`config.mk`:
```
export PLATFORM = asap7
export DESIGN_NAME = alu_16_seq
export DESIGN_NICKNAME = d
export VERILOG_FILES = /design/src/rtl/alu_16_seq.sv
export SDC_FILE = /design/constraint.sdc
export NUM_CORES = 1
export LEC_CHECK = 0
export BUFFER_PORTS_ARGS = -buffer_cell BUFx2_ASAP7_75t_R
export CELL_PAD_IN_SITES_DETAIL_PLACEMENT = 2
export CELL_PAD_IN_SITES_GLOBAL_PLACEMENT = 2
export CORE_ASPECT_RATIO = 1.25
export CORE_UTILIZATION = 31
export CORNER = WC
export CTS_CLUSTER_SIZE = 40
export DETAILED_ROUTE_END_ITERATION = 8
export PLACE_DENSITY = 0.85
export SKIP_CTS_REPAIR_TIMING = 1
export SLEW_MARGIN = 20
export SYNTH_ARGS = -nofsm -noshare
export SYNTH_HDL_FRONTEND = slang
export SYNTH_SLANG_ARGS = --single-unit
```
`constraint.sdc`:
```
# times in ps, capacitances in fF
create_clock -name clk -period 360 [get_ports clk]
set_input_delay 36 -clock clk [delete_from_list [all_inputs] [get_ports clk]]
set_output_delay 36 -clock clk [all_outputs]
set_load 10 [all_outputs]
```
`src/rtl/alu_16_seq.sv`:
```
// alu_16_seq: sequences 16- or 32-bit ops through an external 16-bit combinational ALU.
// Latency: response valid two edges after accept (narrow) or three edges (wide).
// Backpressure: the response holds in DONE until rsp_ready. No command is accepted until it drains.
module alu_16_seq (
  input  logic        clk,
  input  logic        reset_n,
  input  logic        cmd_valid,
  output logic        cmd_ready,
  input  logic [31:0] cmd_a,
  input  logic [31:0] cmd_b,
  input  logic        cmd_mode,
  input  logic [3:0]  cmd_sel,
  input  logic        cmd_cin,
  input  logic        cmd_wide,
  output logic [15:0] alu_a,
  output logic [15:0] alu_b,
  output logic        alu_mode,
  output logic [3:0]  alu_sel,
  output logic        alu_cin,
  input  logic [15:0] alu_result,
  input  logic        alu_cout,
  output logic        rsp_valid,
  input  logic        rsp_ready,
  output logic [31:0] rsp_result,
  output logic        rsp_cout,
  output logic        rsp_zero
);

  typedef enum logic [1:0] {IDLE, LO, HI, DONE} state_t;

  state_t      state_q, state_d;
  logic [15:0] a_hi_q, a_hi_d;
  logic [15:0] b_hi_q, b_hi_d;
  logic        cin_q, cin_d;
  logic        wide_q, wide_d;
  logic [15:0] alu_a_q, alu_a_d;
  logic [15:0] alu_b_q, alu_b_d;
  logic        alu_mode_q, alu_mode_d;
  logic [3:0]  alu_sel_q, alu_sel_d;
  logic        alu_cin_q, alu_cin_d;
  logic [31:0] result_q, result_d;
  logic        cout_q, cout_d;
  logic        zero_q, zero_d;
  logic        valid_q, valid_d;

  // Ready is a decode of the state register. It is gated by reset_n so that it reads low
  // while reset is held and high right after release, which lets the first edge accept.
  assign cmd_ready  = (state_q == IDLE) && reset_n;
  assign alu_a      = alu_a_q;
  assign alu_b      = alu_b_q;
  assign alu_mode   = alu_mode_q;
  assign alu_sel    = alu_sel_q;
  assign alu_cin    = alu_cin_q;
  assign rsp_valid  = valid_q;
  assign rsp_result = result_q;
  assign rsp_cout   = cout_q;
  assign rsp_zero   = zero_q;

  // Next-state logic: latch the command, run the low pass, then the optional high pass, then hold the response.
  always_comb begin
    state_d    = state_q;
    a_hi_d     = a_hi_q;
    b_hi_d     = b_hi_q;
    cin_d      = cin_q;
    wide_d     = wide_q;
    alu_a_d    = alu_a_q;
    alu_b_d    = alu_b_q;
    alu_mode_d = alu_mode_q;
    alu_sel_d  = alu_sel_q;
    alu_cin_d  = alu_cin_q;
    result_d   = result_q;
    cout_d     = cout_q;
    zero_d     = zero_q;
    valid_d    = valid_q;
    unique case (state_q)
      IDLE: begin
        if (cmd_valid && cmd_ready) begin
          a_hi_d     = cmd_a[31:16];
          b_hi_d     = cmd_b[31:16];
          cin_d      = cmd_cin;
          wide_d     = cmd_wide;
          alu_a_d    = cmd_a[15:0];
          alu_b_d    = cmd_b[15:0];
          alu_mode_d = cmd_mode;
          alu_sel_d  = cmd_sel;
          alu_cin_d  = cmd_cin;
          state_d    = LO;
        end
      end
      LO: begin
        result_d = {16'h0000, alu_result};
        cout_d   = alu_cout;
        if (wide_q) begin
          alu_a_d   = a_hi_q;
          alu_b_d   = b_hi_q;
          // Arithmetic chains the low-pass carry. Logic ops reuse the command carry.
          alu_cin_d = alu_mode_q ? cin_q : alu_cout;
          state_d   = HI;
        end else begin
          zero_d  = (alu_result == 16'h0000);
          valid_d = 1'b1;
          state_d = DONE;
        end
      end
      HI: begin
        result_d = {alu_result, result_q[15:0]};
        cout_d   = alu_cout;
        zero_d   = ({alu_result, result_q[15:0]} == 32'h0000_0000);
        valid_d  = 1'b1;
        state_d  = DONE;
      end
      DONE: begin
        if (rsp_ready) begin
          valid_d = 1'b0;
          state_d = IDLE;
        end
      end
      default: state_d = IDLE;
    endcase
  end

  // State and datapath registers. An asynchronous reset aborts any operation in flight.
  always_ff @(posedge clk or negedge reset_n) begin
    if (!reset_n) begin
      state_q    <= IDLE;
      a_hi_q     <= 16'h0000;
      b_hi_q     <= 16'h0000;
      cin_q      <= 1'b1;
      wide_q     <= 1'b0;
      alu_a_q    <= 16'h0000;
      alu_b_q    <= 16'h0000;
      alu_mode_q <= 1'b0;
      alu_sel_q  <= 4'h0;
      alu_cin_q  <= 1'b1;
      result_q   <= 32'h0000_0000;
      cout_q     <= 1'b1;
      zero_q     <= 1'b0;
      valid_q    <= 1'b0;
    end else begin
      state_q    <= state_d;
      a_hi_q     <= a_hi_d;
      b_hi_q     <= b_hi_d;
      cin_q      <= cin_d;
      wide_q     <= wide_d;
      alu_a_q    <= alu_a_d;
      alu_b_q    <= alu_b_d;
      alu_mode_q <= alu_mode_d;
      alu_sel_q  <= alu_sel_d;
      alu_cin_q  <= alu_cin_d;
      result_q   <= result_d;
      cout_q     <= cout_d;
      zero_q     <= zero_d;
      valid_q    <= valid_d;
    end
  end

endmodule

```
After elaboration in Yosys (flattened, before gate mapping):

Cells that the tools add are included.

* flip-flop bits (word level): 109
* bits in latches: 0
* RAM bits: 0
* bits in read-only memories: 0
* input port bits: 92
* output and inout bits: 74
* logic and storage cells: 58
* memories: 0

* $add $sub $neg: 0
* multipliers: 0
* div/mod/pow operators: 0
* magnitude comparators: 0
* equal/unequal tests: 7
* shifts and indexed selects: 0
* multiplexer cells: 20
* bitwise gates (word level): 1
* reductions and logical operators: 15

Operator list (number)
* 16-bit 2-to-1 mux: 4
* 16-bit case mux with 2 select lines: 2
* 32-bit case mux with 2 select lines: 1
* 32-bit logical NOT: 1
* 16-bit logical NOT: 1
* 2-bit case mux with 4 select lines: 1
* 2-bit AND reduction: 4
* 1-bit 2-to-1 mux: 7
* 2-bit != test, second input constant: 3
* 3-bit AND reduction: 2
* 2-bit equality test, second input constant: 2
* 2-bit 2-to-1 mux: 2
* 1-bit case mux with 2 select lines: 2
* 2-bit nonzero test: 2
* 1-bit case mux with 3 select lines: 1
* 3-bit nonzero test: 1
* 2-bit by 1-bit equality test with 1-bit output, second input constant: 1
* 1-bit logical AND: 2
* 2-bit logical NOT: 1
* 2-bit by 1-bit != test with 1-bit output, second input constant: 1
* 2-bit OR reduction: 1
* 1-bit NOT: 1

Depth between registers and ports, before layout:

Gate-level depths: netlist of run 1.

* depth after elaboration: 5
* mapped depth: 7
* mapped depth without buffers: 4

Least setup slack after synthesis of run 1:

OpenSTA, ideal clock, no wires.

* path type: register to register
* start point: register state_q[0]
* end point: register alu_a_q[0], in the netlist alu_a[0]
* setup time: 37.8 ps
* arrival time: 317.7 ps
* data required time: 322.2 ps
* path slack: 4.5 ps
* stages on the path, launching flop included: 7
* path buffers: 2
* period minus slack after synthesis: 355.5 ps
* cells stage by stage: DFFASRHQNx1 -> BUFx6f -> AND4x2 -> AO21x2 -> BUFx6f -> OA211x2 -> AOI21x1

* longest elaborated chain between the ends: 5
* elaborated cells on any way between the ends: 9
* classes of those cells: eq/ne (3); mux (1); reduce/logical (5)

RTL lines
* start: declaration: RTL line 31 `state_t state_q, state_d;`
* start signal: assignment: RTL line 140 `state_q <= state_d;`
* 2-bit logical NOT: RTL line 48, 75
* 1-bit logical AND: RTL line 48 `assign cmd_ready = (state_q == IDLE) && reset_n;`
* 1-bit logical AND: RTL line 77 `if (cmd_valid && cmd_ready) begin`
* 2-bit by 1-bit != test with 1-bit output (no source line)
* 3-bit AND reduction (no source line)
* end signal: assignment: RTL line 145 `alu_a_q <= alu_a_d;`
* end: declaration: RTL line 36 `logic [15:0] alu_a_q, alu_a_d;`

Parallel ways exist; a longest one is shown, timed or not.
A chain may end at the register's enable or synchronous reset.

Worst setup path after layout of run 1:

* start point: register state_q[0]
* end point: register alu_a_q[6], in the netlist alu_a[6]

Same word-level chain as after synthesis.

==> results of run 1 <==
## power groups by stage
stage	logic (mW)	registers, mW	clock network [mW]
after detailed placement	0.959	0.576	0
after global routing	1.06	0.579	0.170
after global placement	0.948	0.573	0
after floorplan	0.768	0.562	0
after CTS	0.962	0.567	0.161
final	1.02	0.571	0.161
## worst min-delay path, cell delays in order
cell	delay, ps
BUFx2_ASAP7_75t_R	19
BUFx5_ASAP7_75t_R	29
BUFx5_ASAP7_75t_R	79
## routing by layer
metal / global-route usage, % / vias up / part of all wire, %
M1: - / 2593 / -
M2: 16.2 / 3901 / 34
M3: 17.2 / 395 / 55
M4: 2.76 / 108 / 6.7
M5: 2.90 / 0 / 4.5
M6: 0 / 0 / 0
M7: 0 / - / 0
## cell families (layout without fill, tap and decap cells)
kind of cell,Yosys count,in the layout
simple gates,143,143
flops,109,109
other cells,1,109
compound gates,164,164
buf+inv,149,482
## final timing paths
| path | cells past startpoint | start | slack (ps) | end |
|---|---|---|---|---|
| hold reg to reg | 1 | alu_b[10] | 83 | alu_b[10] |
| setup reg to reg | 6 | state_q[0] | -14 | alu_a[6] |
| max in group asynchronous | 4 | reset_n | 125 | alu_sel[3] |
| min in group clk | 5 | cmd_a[11] | 7 | alu_a[11] |
| setup / recovery | 6 | state_q[0] | -14 | alu_a[6] |
| hold / removal | 3 | reset_n | 2 | rsp_result[30] |
## stage by stage
stage               TNS [ps]  instance area, um2
floorplan                  0                83.7
global placement           0                 100
detailed placement     -7.00                 100
CTS                     -260                 102
global route            -554                 114
finish                  -180                 114
## synthesized netlist by cell type
cell type,number,area [um2]
OR4x1_ASAP7_75t_R,5,0.510
BUFx4f_ASAP7_75t_R,4,0.467
INVx2_ASAP7_75t_R,1,0.0583
INVx1_ASAP7_75t_R,109,4.77
AO221x1_ASAP7_75t_R,1,0.146
BUFx6f_ASAP7_75t_R,7,1.02
BUFx3_ASAP7_75t_R,2,0.175
AND4x2_ASAP7_75t_R,1,0.117
AO21x1_ASAP7_75t_R,87,7.61
AOI21x1_ASAP7_75t_R,34,3.97
AO21x2_ASAP7_75t_R,5,0.510
NOR2x1_ASAP7_75t_R,54,4.72
BUFx2_ASAP7_75t_R,26,1.90
TIEHIx1_ASAP7_75t_R,1,0.0437
DFFASRHQNx1_ASAP7_75t_R,109,41.3
OR3x1_ASAP7_75t_R,34,2.97
AND2x2_ASAP7_75t_R,25,2.19
AND5x1_ASAP7_75t_R,4,0.467
OA211x2_ASAP7_75t_R,33,3.85
OA21x2_ASAP7_75t_R,4,0.408
AND4x1_ASAP7_75t_R,2,0.204
AND3x1_ASAP7_75t_R,18,1.57
## state kept, by name, indices dropped and copies added (netlist names), 2 cells and up
name	count
a_hi_q	16
alu_a	16
alu_b	16
alu_sel	4
b_hi_q	16
rsp_result	32
state_q	2
## layout make-up
| class | instances | share of cell area, % |
|---|---|---|
| Clock inverter | 5 | 0.448 |
| Tap cell | 130 | 3.33 |
| Tie cell | 109 | 4.19 |
| Clock buffer | 11 | 1.14 |
| Timing Repair Buffer | 356 | 24.6 |
| Multi-Input combinational cell | 307 | 25.8 |
| Inverter | 110 | 4.25 |
| Sequential cell | 109 | 36.3 |
==> flow_metrics.tcl, run 1 <==
set metrics [dict create \
    run_status "finished with violations" \
    violations "setup timing" \
    firstDrtPassIters 4 \
    layout.core_utilization_pct 45.7 \
    whs_ps 2.47 \
    slew_viol_final 0 \
    startpoint_type "flop" \
    synth-compound-area-share_pct 20.9 \
    routed_wire_length_per_instance_um 2.34 \
    drt-vias-per-instance 6.15 \
    drt-m2-wl_um 905 \
    grt_first_pass_wirelength_um 3250 \
    routed-via-count 6997 \
    drt-total-wl_um 2660 \
    antenna-diode-count 0 \
    cts_htree_levels 3 \
    power_leakage_nw 1150 \
    yosysWarnings 1 \
    start_util_pct 31.7 \
    cp.required_ps 433 \
    intPower_uw 913 \
    cp_slowest_stage_delay_ps 112 \
    pwr-share-clk_pct 9.2 \
    floorplan.core_area_um2 249 \
    cp.buffers_inverters 2 \
    synth_comb_area_leader "compound AO/OA/AOI/OAI gates" \
    cts_made_buffers 9 \
    netSwitchingFraction_pct 47.9 \
    netlist-cell-type-count 22 \
    hold_path_class "in -> async" \
    postSynthAreaPerCell_um2 0.140 \
    ff_latch_area_um2 41.3 \
    place.detailed.hpwl_um 1600 \
    worst_slew_pin_tran_ps 235 \
    post_route_cells_drive_above_1_share_pct 43.9 \
    most-common-layout-cells "317 x BUFx2_ASAP7_75t_R, 109 x INVx1_ASAP7_75t_R, 109 x DFFASRHQNx1_ASAP7_75t_R, 109 x TIEHIx1_ASAP7_75t_R, 87 x AO21x1_ASAP7_75t_R" \
    max_freq_mhz 2670 \
    worstSetupEndpointType "flop" \
    combPwrFrac_pct 58.3 \
    cpMostUsedCell "BUFx6f_ASAP7_75t_R" \
    dr_wl_m3_um 1450 \
    ys_ff_latch 109 \
    dpl.cell_count 969 \
    number_of_filler_cells_placed_in_the_layout 1716 \
    antenna_violating_nets_post_route 0 \
    sequential_cell_area_fraction_in_the_yosys_report_pct 52.3 \
    layout_commonest_cell "BUFx2_ASAP7_75t_R" \
    final-setup-viol-count 33 \
    yosys.area_share.simple_pct 16.1 \
    gp_congestion 0.535 \
    power_density_mw_per_mm2 15400 \
    grt.total_usage_pct 8.03 \
    grt_setup_unrepaired "yes" \
    clock-skew-final_ps 7.70 \
    report.power.total_mw 1.75 \
    critical_path_peak_fanout 20 \
    final.min_clock_period_ps 374 \
    grt_pass1_vias 6165 \
    design.final.nets 1094 \
    place.port_buffers 165 \
    dieWidth_um 16.3 \
    cp_data_arrival_time_ps 447 \
    number_of_hold_slack_violations_in_the_final_timing_report 0 \
    floorplan.io_pins 166 \
    crit_path_top_delay_cell "DFFASRHQNx1_ASAP7_75t_R" \
    ir_drop_mv 3.50 \
    num_rows 65 \
    multiInputGateArea_um2 29.4 \
    crit_path_cell_trace "BUFx6f, NOR2x2, AO21x2, BUFx6f, OA211x2, AOI21x1" \
    design.die.area_um2 323 \
    m4RoutedLength_um 179 \
    post_synth_inst_count 566 \
    remaining_max_slew_budget_at_the_tightest_pin_pct 26.6 \
    power_switching_uw 840 \
    timing_worst_setup_path_type "reg -> reg" \
    drcViolationCount 0 \
    non_filler_cells_final 1137 \
    detailedRoute.firstIterationViolations 257 \
    clkTransAtPathRegs_ps 50 \
    synthXorXnorAreaFrac_pct 0 \
    cts-root-buf "BUFx4_ASAP7_75t_R" \
    final_worst_slack_ps -14.4 \
    worstSkewPairLatency_ps 102 \
    maximum_buffer_depth_of_the_clock_tree 2 \
    grt_overflow 0 \
    synthesis.area_um2 79.0 \
    detailedPlace.worstSlack_ps -2.44 \
    final_min_period_over_clock_period_pct 104 \
    maximum_number_of_pins_on_one_net_before_global_route_repair 67 \
    area_delta_synth_final_pct 44.1 \
    drv_cap 0 \
    synth_adder_area_share_pct 0 \
    tritoncts_num_sinks 109 \
    family_with_the_most_delay_on_the_worst_path "compound AO/OA/AOI/OAI gates" \
    cts_tree "built" \
    die_h_um 19.8 \
    pwr-share-seq_pct 32.6 \
]
Note: power is estimated with default switching activity, not from simulation.
==> run 2: changes to the inputs <==
--- a/config.mk
+++ b/config.mk
@@ -15,6 +15,7 @@
 export DETAILED_ROUTE_END_ITERATION = 8
 export PLACE_DENSITY = 0.85
 export SKIP_CTS_REPAIR_TIMING = 1
+export SKIP_LAST_GASP = 1
 export SLEW_MARGIN = 20
 export SYNTH_ARGS = -nofsm -noshare
 export SYNTH_HDL_FRONTEND = slang
==> flow_metrics.tcl, run 2 (synthesis gave the netlist of run 1 again) <==
set metrics [dict create \
    run_status "finished with violations" \
    violations "setup timing" \
    m4RoutedLength_um 178 \
    cp_data_arrival_time_ps 449 \
    report.power.total_mw 1.75 \
    cts_tree "built" \
    cts_htree_levels 3 \
    tritoncts_num_sinks 109 \
    cp_slowest_stage_delay_ps 113 \
    antenna_violating_nets_post_route 0 \
    post_route_cells_drive_above_1_share_pct 43.8 \
    largest_register_ff_count 32 \
    power_leakage_nw 1150 \
    startpoint_type "flop" \
    cp.required_ps 433 \
    drt-m2-wl_um 903 \
    final_worst_slack_ps -16.0 \
    worstSetupEndpointType "flop" \
    setup.reg_to_reg.worst_slack_ps -16 \
    design.final.nets 1094 \
    remaining_max_slew_budget_at_the_tightest_pin_pct 26.3 \
    crit_path_cell_trace "BUFx6f, NOR2x1, AO21x2, BUFx6f, OA211x2, AOI21x1" \
    critical_path_peak_fanout 20 \
    power_density_mw_per_mm2 15400 \
    max_freq_mhz 2660 \
    floorplan.core_area_um2 249 \
    worst_slew_pin_tran_ps 236 \
    firstDrtPassIters 4 \
    dieWidth_um 16.3 \
    final-setup-viol-count 34 \
    final_min_period_over_clock_period_pct 104 \
    worstSkewPairLatency_ps 102 \
    routed-via-count 6980 \
    dpl.cell_count 969 \
    die_h_um 19.8 \
    layout_commonest_cell "BUFx2_ASAP7_75t_R" \
    most-common-layout-cells "317 x BUFx2_ASAP7_75t_R, 109 x INVx1_ASAP7_75t_R, 109 x DFFASRHQNx1_ASAP7_75t_R, 109 x TIEHIx1_ASAP7_75t_R, 87 x AO21x1_ASAP7_75t_R" \
    place.detailed.hpwl_um 1600 \
    cts_made_buffers 9 \
    gp_congestion 0.535 \
    grt_first_pass_wirelength_um 3250 \
    area_delta_synth_final_pct 44.0 \
    place.port_buffers 165 \
    grt.total_usage_pct 8.03 \
    number_of_hold_slack_violations_in_the_final_timing_report 0 \
    whs_ps 3.02 \
    start_util_pct 31.7 \
    clock-skew-final_ps 8.02 \
    design.die.area_um2 323 \
    grt_setup_unrepaired "yes" \
    non_filler_cells_final 1137 \
    crit_path_top_delay_cell "DFFASRHQNx1_ASAP7_75t_R" \
    slew_viol_final 0 \
    final.min_clock_period_ps 376 \
    grt_pass1_vias 6165 \
    drcViolationCount 0 \
    clkTransAtPathRegs_ps 50 \
    maximum_number_of_pins_on_one_net_before_global_route_repair 67 \
    ir_drop_mv 3.46 \
    floorplan.io_pins 166 \
    hold_path_class "in -> async" \
    antenna-diode-count 0 \
    detailedRoute.firstIterationViolations 261 \
    cts-root-buf "BUFx4_ASAP7_75t_R" \
    routed_wire_length_per_instance_um 2.34 \
    drv_cap 0 \
    number_of_filler_cells_placed_in_the_layout 1715 \
    drt-total-wl_um 2660 \
    cpMostUsedCell "BUFx6f_ASAP7_75t_R" \
    dr_wl_m3_um 1450 \
    maximum_buffer_depth_of_the_clock_tree 2 \
    drt-vias-per-instance 6.14 \
    timing_worst_setup_path_type "reg -> reg" \
    grt_overflow 0 \
    num_rows 65 \
]
-- run 2: cell types whose count changed in the layout (fill, tap and decap cells not counted) --
cell                before  now
BUFx5_ASAP7_75t_R        2    3
BUFx6f_ASAP7_75t_R      18   17
NOR2x1_ASAP7_75t_R      53   54
NOR2x2_ASAP7_75t_R       1    0
-- run 2: per-layer routing --
| metal | track usage, % | up-vias | part of all wire (%) |
|---|---|---|---|
| M4 | 2.76 | 108 | 6.7 |
| M3 | 17.2 | 392 | 55 |
| M7 | 0 | - | 0 |
| M5 | 2.90 | 0 | 4.5 |
| M2 | 16.2 | 3887 | 34 |
| M6 | 0 | 0 | 0 |
| M1 | - | 2593 | - |
-- run 2: cell type report --
class / count / area (um2) / area share (%)
Multi-Input combinational cell: 307 / 29.3 / 25.8
Clock inverter: 5 / 0.510 / 0.449
Tie cell: 109 / 4.77 / 4.19
Timing Repair Buffer: 356 / 27.9 / 24.5
Clock buffer: 11 / 1.30 / 1.14
Inverter: 110 / 4.84 / 4.26
Tap cell: 130 / 3.79 / 3.33
Sequential cell: 109 / 41.3 / 36.3
-- run 2: path summary, 6_finish.rpt --
path	from	endpoint	cells after the start
max	state_q[0]	alu_a[6]	6
min	reset_n	rsp_result[30]	3
max reg2reg	state_q[0]	alu_a[6]	6
min reg2reg	alu_b[10]	alu_b[10]	1
max in group asynchronous	reset_n	alu_sel[3]	4
min in group clk	cmd_a[11]	alu_a[11]	5
-- run 2: power breakdown --
part | leakage (nW) | internal [mW] | switching, mW
Sequential | 266 | 0.475 | 0.0953
Clock | 31.2 | 0.0592 | 0.101
Combinational | 847 | 0.378 | 0.641
-- run 2: per-stage QoR --
stage,setup TNS [ps],worst slack [ps],area [um2],utilization (%)
after floorplan,0,4.46,83.7,-
after global placement,0,6.21,100,40.1
after detailed placement,-7.00,-2.44,100,40.1
after CTS,-260,-83.6,102,40.9
after global routing,-616,-26.3,114,45.6
final,-237,-16.0,114,45.6
-- run 2: critical path: cells and delay by family (launching register included) --
kind / cells / cell delay [ps]
buf+inv: 2 / 77
compound gates: 3 / 132
simple gates: 1 / 18
flops: 1 / 113
==> run 3: changes to the inputs <==
--- a/config.mk
+++ b/config.mk
@@ -5,15 +5,16 @@
 export SDC_FILE = /design/constraint.sdc
 export NUM_CORES = 1
 export LEC_CHECK = 0
+export ABC_AREA = 1
 export BUFFER_PORTS_ARGS = -buffer_cell BUFx2_ASAP7_75t_R
 export CELL_PAD_IN_SITES_DETAIL_PLACEMENT = 2
 export CELL_PAD_IN_SITES_GLOBAL_PLACEMENT = 2
 export CORE_ASPECT_RATIO = 1.25
-export CORE_UTILIZATION = 31
+export CORE_UTILIZATION = 32
 export CORNER = WC
 export CTS_CLUSTER_SIZE = 40
 export DETAILED_ROUTE_END_ITERATION = 8
-export PLACE_DENSITY = 0.85
+export PLACE_DENSITY_LB_ADDON = 0.1
 export SKIP_CTS_REPAIR_TIMING = 1
 export SKIP_LAST_GASP = 1
 export SLEW_MARGIN = 20
==> flow_metrics.tcl, run 3 <==
set metrics [dict create \
    synth_comb_area_leader "compound AO/OA/AOI/OAI gates" \
    clkTransAtPathRegs_ps 50 \
    grt.total_usage_pct 7.63 \
    cp_data_arrival_time_ps 466 \
    most-common-layout-cells "340 x BUFx2_ASAP7_75t_R, 109 x DFFASRHQNx1_ASAP7_75t_R, 109 x TIEHIx1_ASAP7_75t_R, 76 x INVx1_ASAP7_75t_R, 61 x NAND2x1_ASAP7_75t_R" \
    cp_slowest_stage_delay_ps 117 \
    grt_setup_unrepaired "yes" \
    drt-vias-per-instance 5.87 \
    synthesis.area_um2 78.4 \
    maximum_buffer_depth_of_the_clock_tree 2 \
    detailedRoute.firstIterationViolations 102 \
    synth-compound-area-share_pct 19.4 \
    cpMostUsedCell "BUFx6f_ASAP7_75t_R" \
    final_min_period_over_clock_period_pct 109 \
    gp_congestion 0.545 \
    startpoint_type "flop" \
    remaining_max_slew_budget_at_the_tightest_pin_pct 34.1 \
    floorplan.core_area_um2 241 \
    synthArstFlopShare_pct 100 \
    place.port_buffers 165 \
    crit_path_top_delay_cell "DFFASRHQNx1_ASAP7_75t_R" \
    worstSkewPairLatency_ps 102 \
    drv_cap 0 \
    ir_drop_mv 4.04 \
    grt_first_pass_wirelength_um 3030 \
    place.detailed.hpwl_um 1510 \
    synth.top_cells.by_count "109 x DFFASRHQNx1_ASAP7_75t_R, 84 x NAND2x1_ASAP7_75t_R, 77 x INVx1_ASAP7_75t_R" \
    crit_path_cell_trace "BUFx3, BUFx6f, NOR2x2, INVx2, BUFx6f, AND3x1, OAI21x1" \
    clock-skew-final_ps 9.03 \
    synth_top_area_share_pct 52.7 \
    netlist-cell-type-count 24 \
    ys.flop_type "DFFASRHQNx1_ASAP7_75t_R" \
    grt_pass1_vias 5871 \
    setup.reg_to_reg.worst_slack_ps -32 \
    die_h_um 19.5 \
    cp.required_ps 434 \
    start_util_pct 32.5 \
    yosysWarnings 1 \
    cts_htree_levels 3 \
    violations "setup timing" \
    synthXorXnorAreaFrac_pct 0 \
    critical_path_peak_fanout 19 \
    ys_ff_latch 109 \
    tritoncts_num_sinks 109 \
    grt_overflow 0 \
    report.power.total_mw 2.09 \
    max_freq_mhz 2550 \
    cts-root-buf "BUFx4_ASAP7_75t_R" \
    maximum_number_of_pins_on_one_net_before_global_route_repair 66 \
    worst_slew_pin_tran_ps 211 \
    slew_viol_final 0 \
    number_of_hold_slack_violations_in_the_final_timing_report 0 \
    timing_worst_setup_path_type "reg -> reg" \
    dieWidth_um 16.0 \
    routed_wire_length_per_instance_um 2.16 \
    antenna_violating_nets_post_route 0 \
    synthMostInstantiatedCell "DFFASRHQNx1_ASAP7_75t_R" \
    min_from "cmd_b[13]" \
    final_cell_area_um2 121 \
    final.min_clock_period_ps 392 \
    synth_adder_area_share_pct 0 \
    routed-via-count 6748 \
    run_status "finished with violations" \
    drt-total-wl_um 2480 \
    yosys-top-cells-area "DFFASRHQNx1_ASAP7_75t_R 53%, NAND2x1_ASAP7_75t_R 9.4%, AO21x1_ASAP7_75t_R 6.3%" \
    area_delta_synth_final_pct 54.5 \
    power_density_mw_per_mm2 17200 \
    timing.rr.end "state_q[0]" \
    design.die.area_um2 312 \
    num_rows 64 \
    final-setup-viol-count 86 \
    cts_tree "built" \
    firstDrtPassIters 3 \
    drcViolationCount 0 \
    sequential_cell_area_fraction_in_the_yosys_report_pct 52.7 \
    min_delay_path_depth 5 \
    layout_commonest_cell "BUFx2_ASAP7_75t_R" \
    placement.cell_area_um2 99.2 \
    yosys.area_share.simple_pct 18.9 \
    rr_startpoint "state_q[1]" \
    worstSetupEndpointType "flop" \
    hold_path_class "in -> reg" \
    post_route_cells_drive_above_1_share_pct 48.5 \
    antenna-diode-count 0 \
    cp.buffers_inverters 4 \
    setup-tns-final_ps -1609 \
    postSynthAreaPerCell_um2 0.148 \
    yosys.area.top_type "DFFASRHQNx1_ASAP7_75t_R" \
    largest_register_ff_count 32 \
    final_worst_slack_ps -32.1 \
    cts_made_buffers 9 \
    design.final.nets 1109 \
    family_with_the_most_delay_on_the_worst_path "buffers and inverters" \
    post_synth_inst_count 530 \
    floorplan.io_pins 166 \
    min_to "alu_b[13]" \
    power_leakage_nw 1210 \
    r2r.worst_path.cells 7 \
]
[run 3: changes by cell type after synthesis, moves of 22 or more]
cell | before | now
OAI21x1_ASAP7_75t_R | 0 | 36
INVx1_ASAP7_75t_R | 109 | 77
AO21x1_ASAP7_75t_R | 87 | 56
AND2x2_ASAP7_75t_R | 25 | 3
OR3x1_ASAP7_75t_R | 34 | 2
OA211x2_ASAP7_75t_R | 33 | 0
AOI21x1_ASAP7_75t_R | 34 | 3
OA21x2_ASAP7_75t_R | 4 | 35
NAND2x1_ASAP7_75t_R | 0 | 84
[run 3: metrics by stage]
| step | hold slack, ps | setup WS, ps | util, % | std cells |
|---|---|---|---|---|
| 4_1_cts | -82.5 | -93.0 | 42.0 | 950 |
| 2_1_floorplan | -6.84 | -6.40 | - | 638 |
| 5_1_grt | -0.950 | -43.5 | 50.3 | 1150 |
| 6_report | 6.82 | -32.1 | 50.3 | 1150 |
| 3_5_place_dp | 37.4 | -21.0 | 41.2 | 934 |
| 3_3_place_gp | 37.1 | -13.8 | 41.2 | 934 |
[run 3: power breakdown]
part / total [mW] / switching [mW] / internal (mW)
registers: 0.555 / 0.0720 / 0.483
logic: 1.37 / 0.833 / 0.534
clock network: 0.164 / 0.0969 / 0.0670
[run 3: layer usage]
metal | wire length, um | track usage, % | vias to the layer above
M1 | - | - | 2541
M2 | 873 | 15.6 | 3768
M3 | 1360 | 16.1 | 336
M4 | 140 | 2.60 | 103
M5 | 107 | 2.98 | 0
M6 | 0 | 0 | 0
M7 | 0 | 0 | -
[run 3: worst reg2reg max path: stages, from the launching register on]
cell                     delay (ps)
DFFASRHQNx1_ASAP7_75t_R         117
BUFx3_ASAP7_75t_R                46
BUFx6f_ASAP7_75t_R               40
NOR2x2_ASAP7_75t_R               55
INVx2_ASAP7_75t_R                29
BUFx6f_ASAP7_75t_R               32
AND3x1_ASAP7_75t_R               26
OAI21x1_ASAP7_75t_R              19
[run 3: layout make-up]
cell class / instances / area, um2
Multi-Input combinational cell: 315 / 32.1
Timing Repair Buffer: 394 / 33.7
Clock buffer: 12 / 1.53
Fill cell: 1704 / 120
Tap cell: 128 / 3.73
Inverter: 79 / 3.59
Sequential cell: 109 / 41.3
Clock inverter: 4 / 0.321
Tie cell: 109 / 4.77
[run 3: kinds of logic (layout without fill, tap and decap cells)]
group	after synthesis	in the layout
other	1	109
buffers and inverters	109	489
AO/OA/AOI/OAI	146	146
AND/OR/NAND/NOR	165	169
flip-flops	109	109
[run 3: how the worst max path moves through the flow]
stage | startpoint | cells after the start | to | slack (ps)
3_3_place_gp | state_q[1] | 5 | rsp_cout | -14
3_5_place_dp | state_q[1] | 5 | rsp_cout | -21
2_1_floorplan | state_q[1] | 6 | cin_q | -6
4_1_cts | state_q[1] | 3 | cmd_ready | -93
5_1_grt | state_q[1] | 7 | state_q[0] | -43
6_report | state_q[1] | 7 | state_q[0] | -32
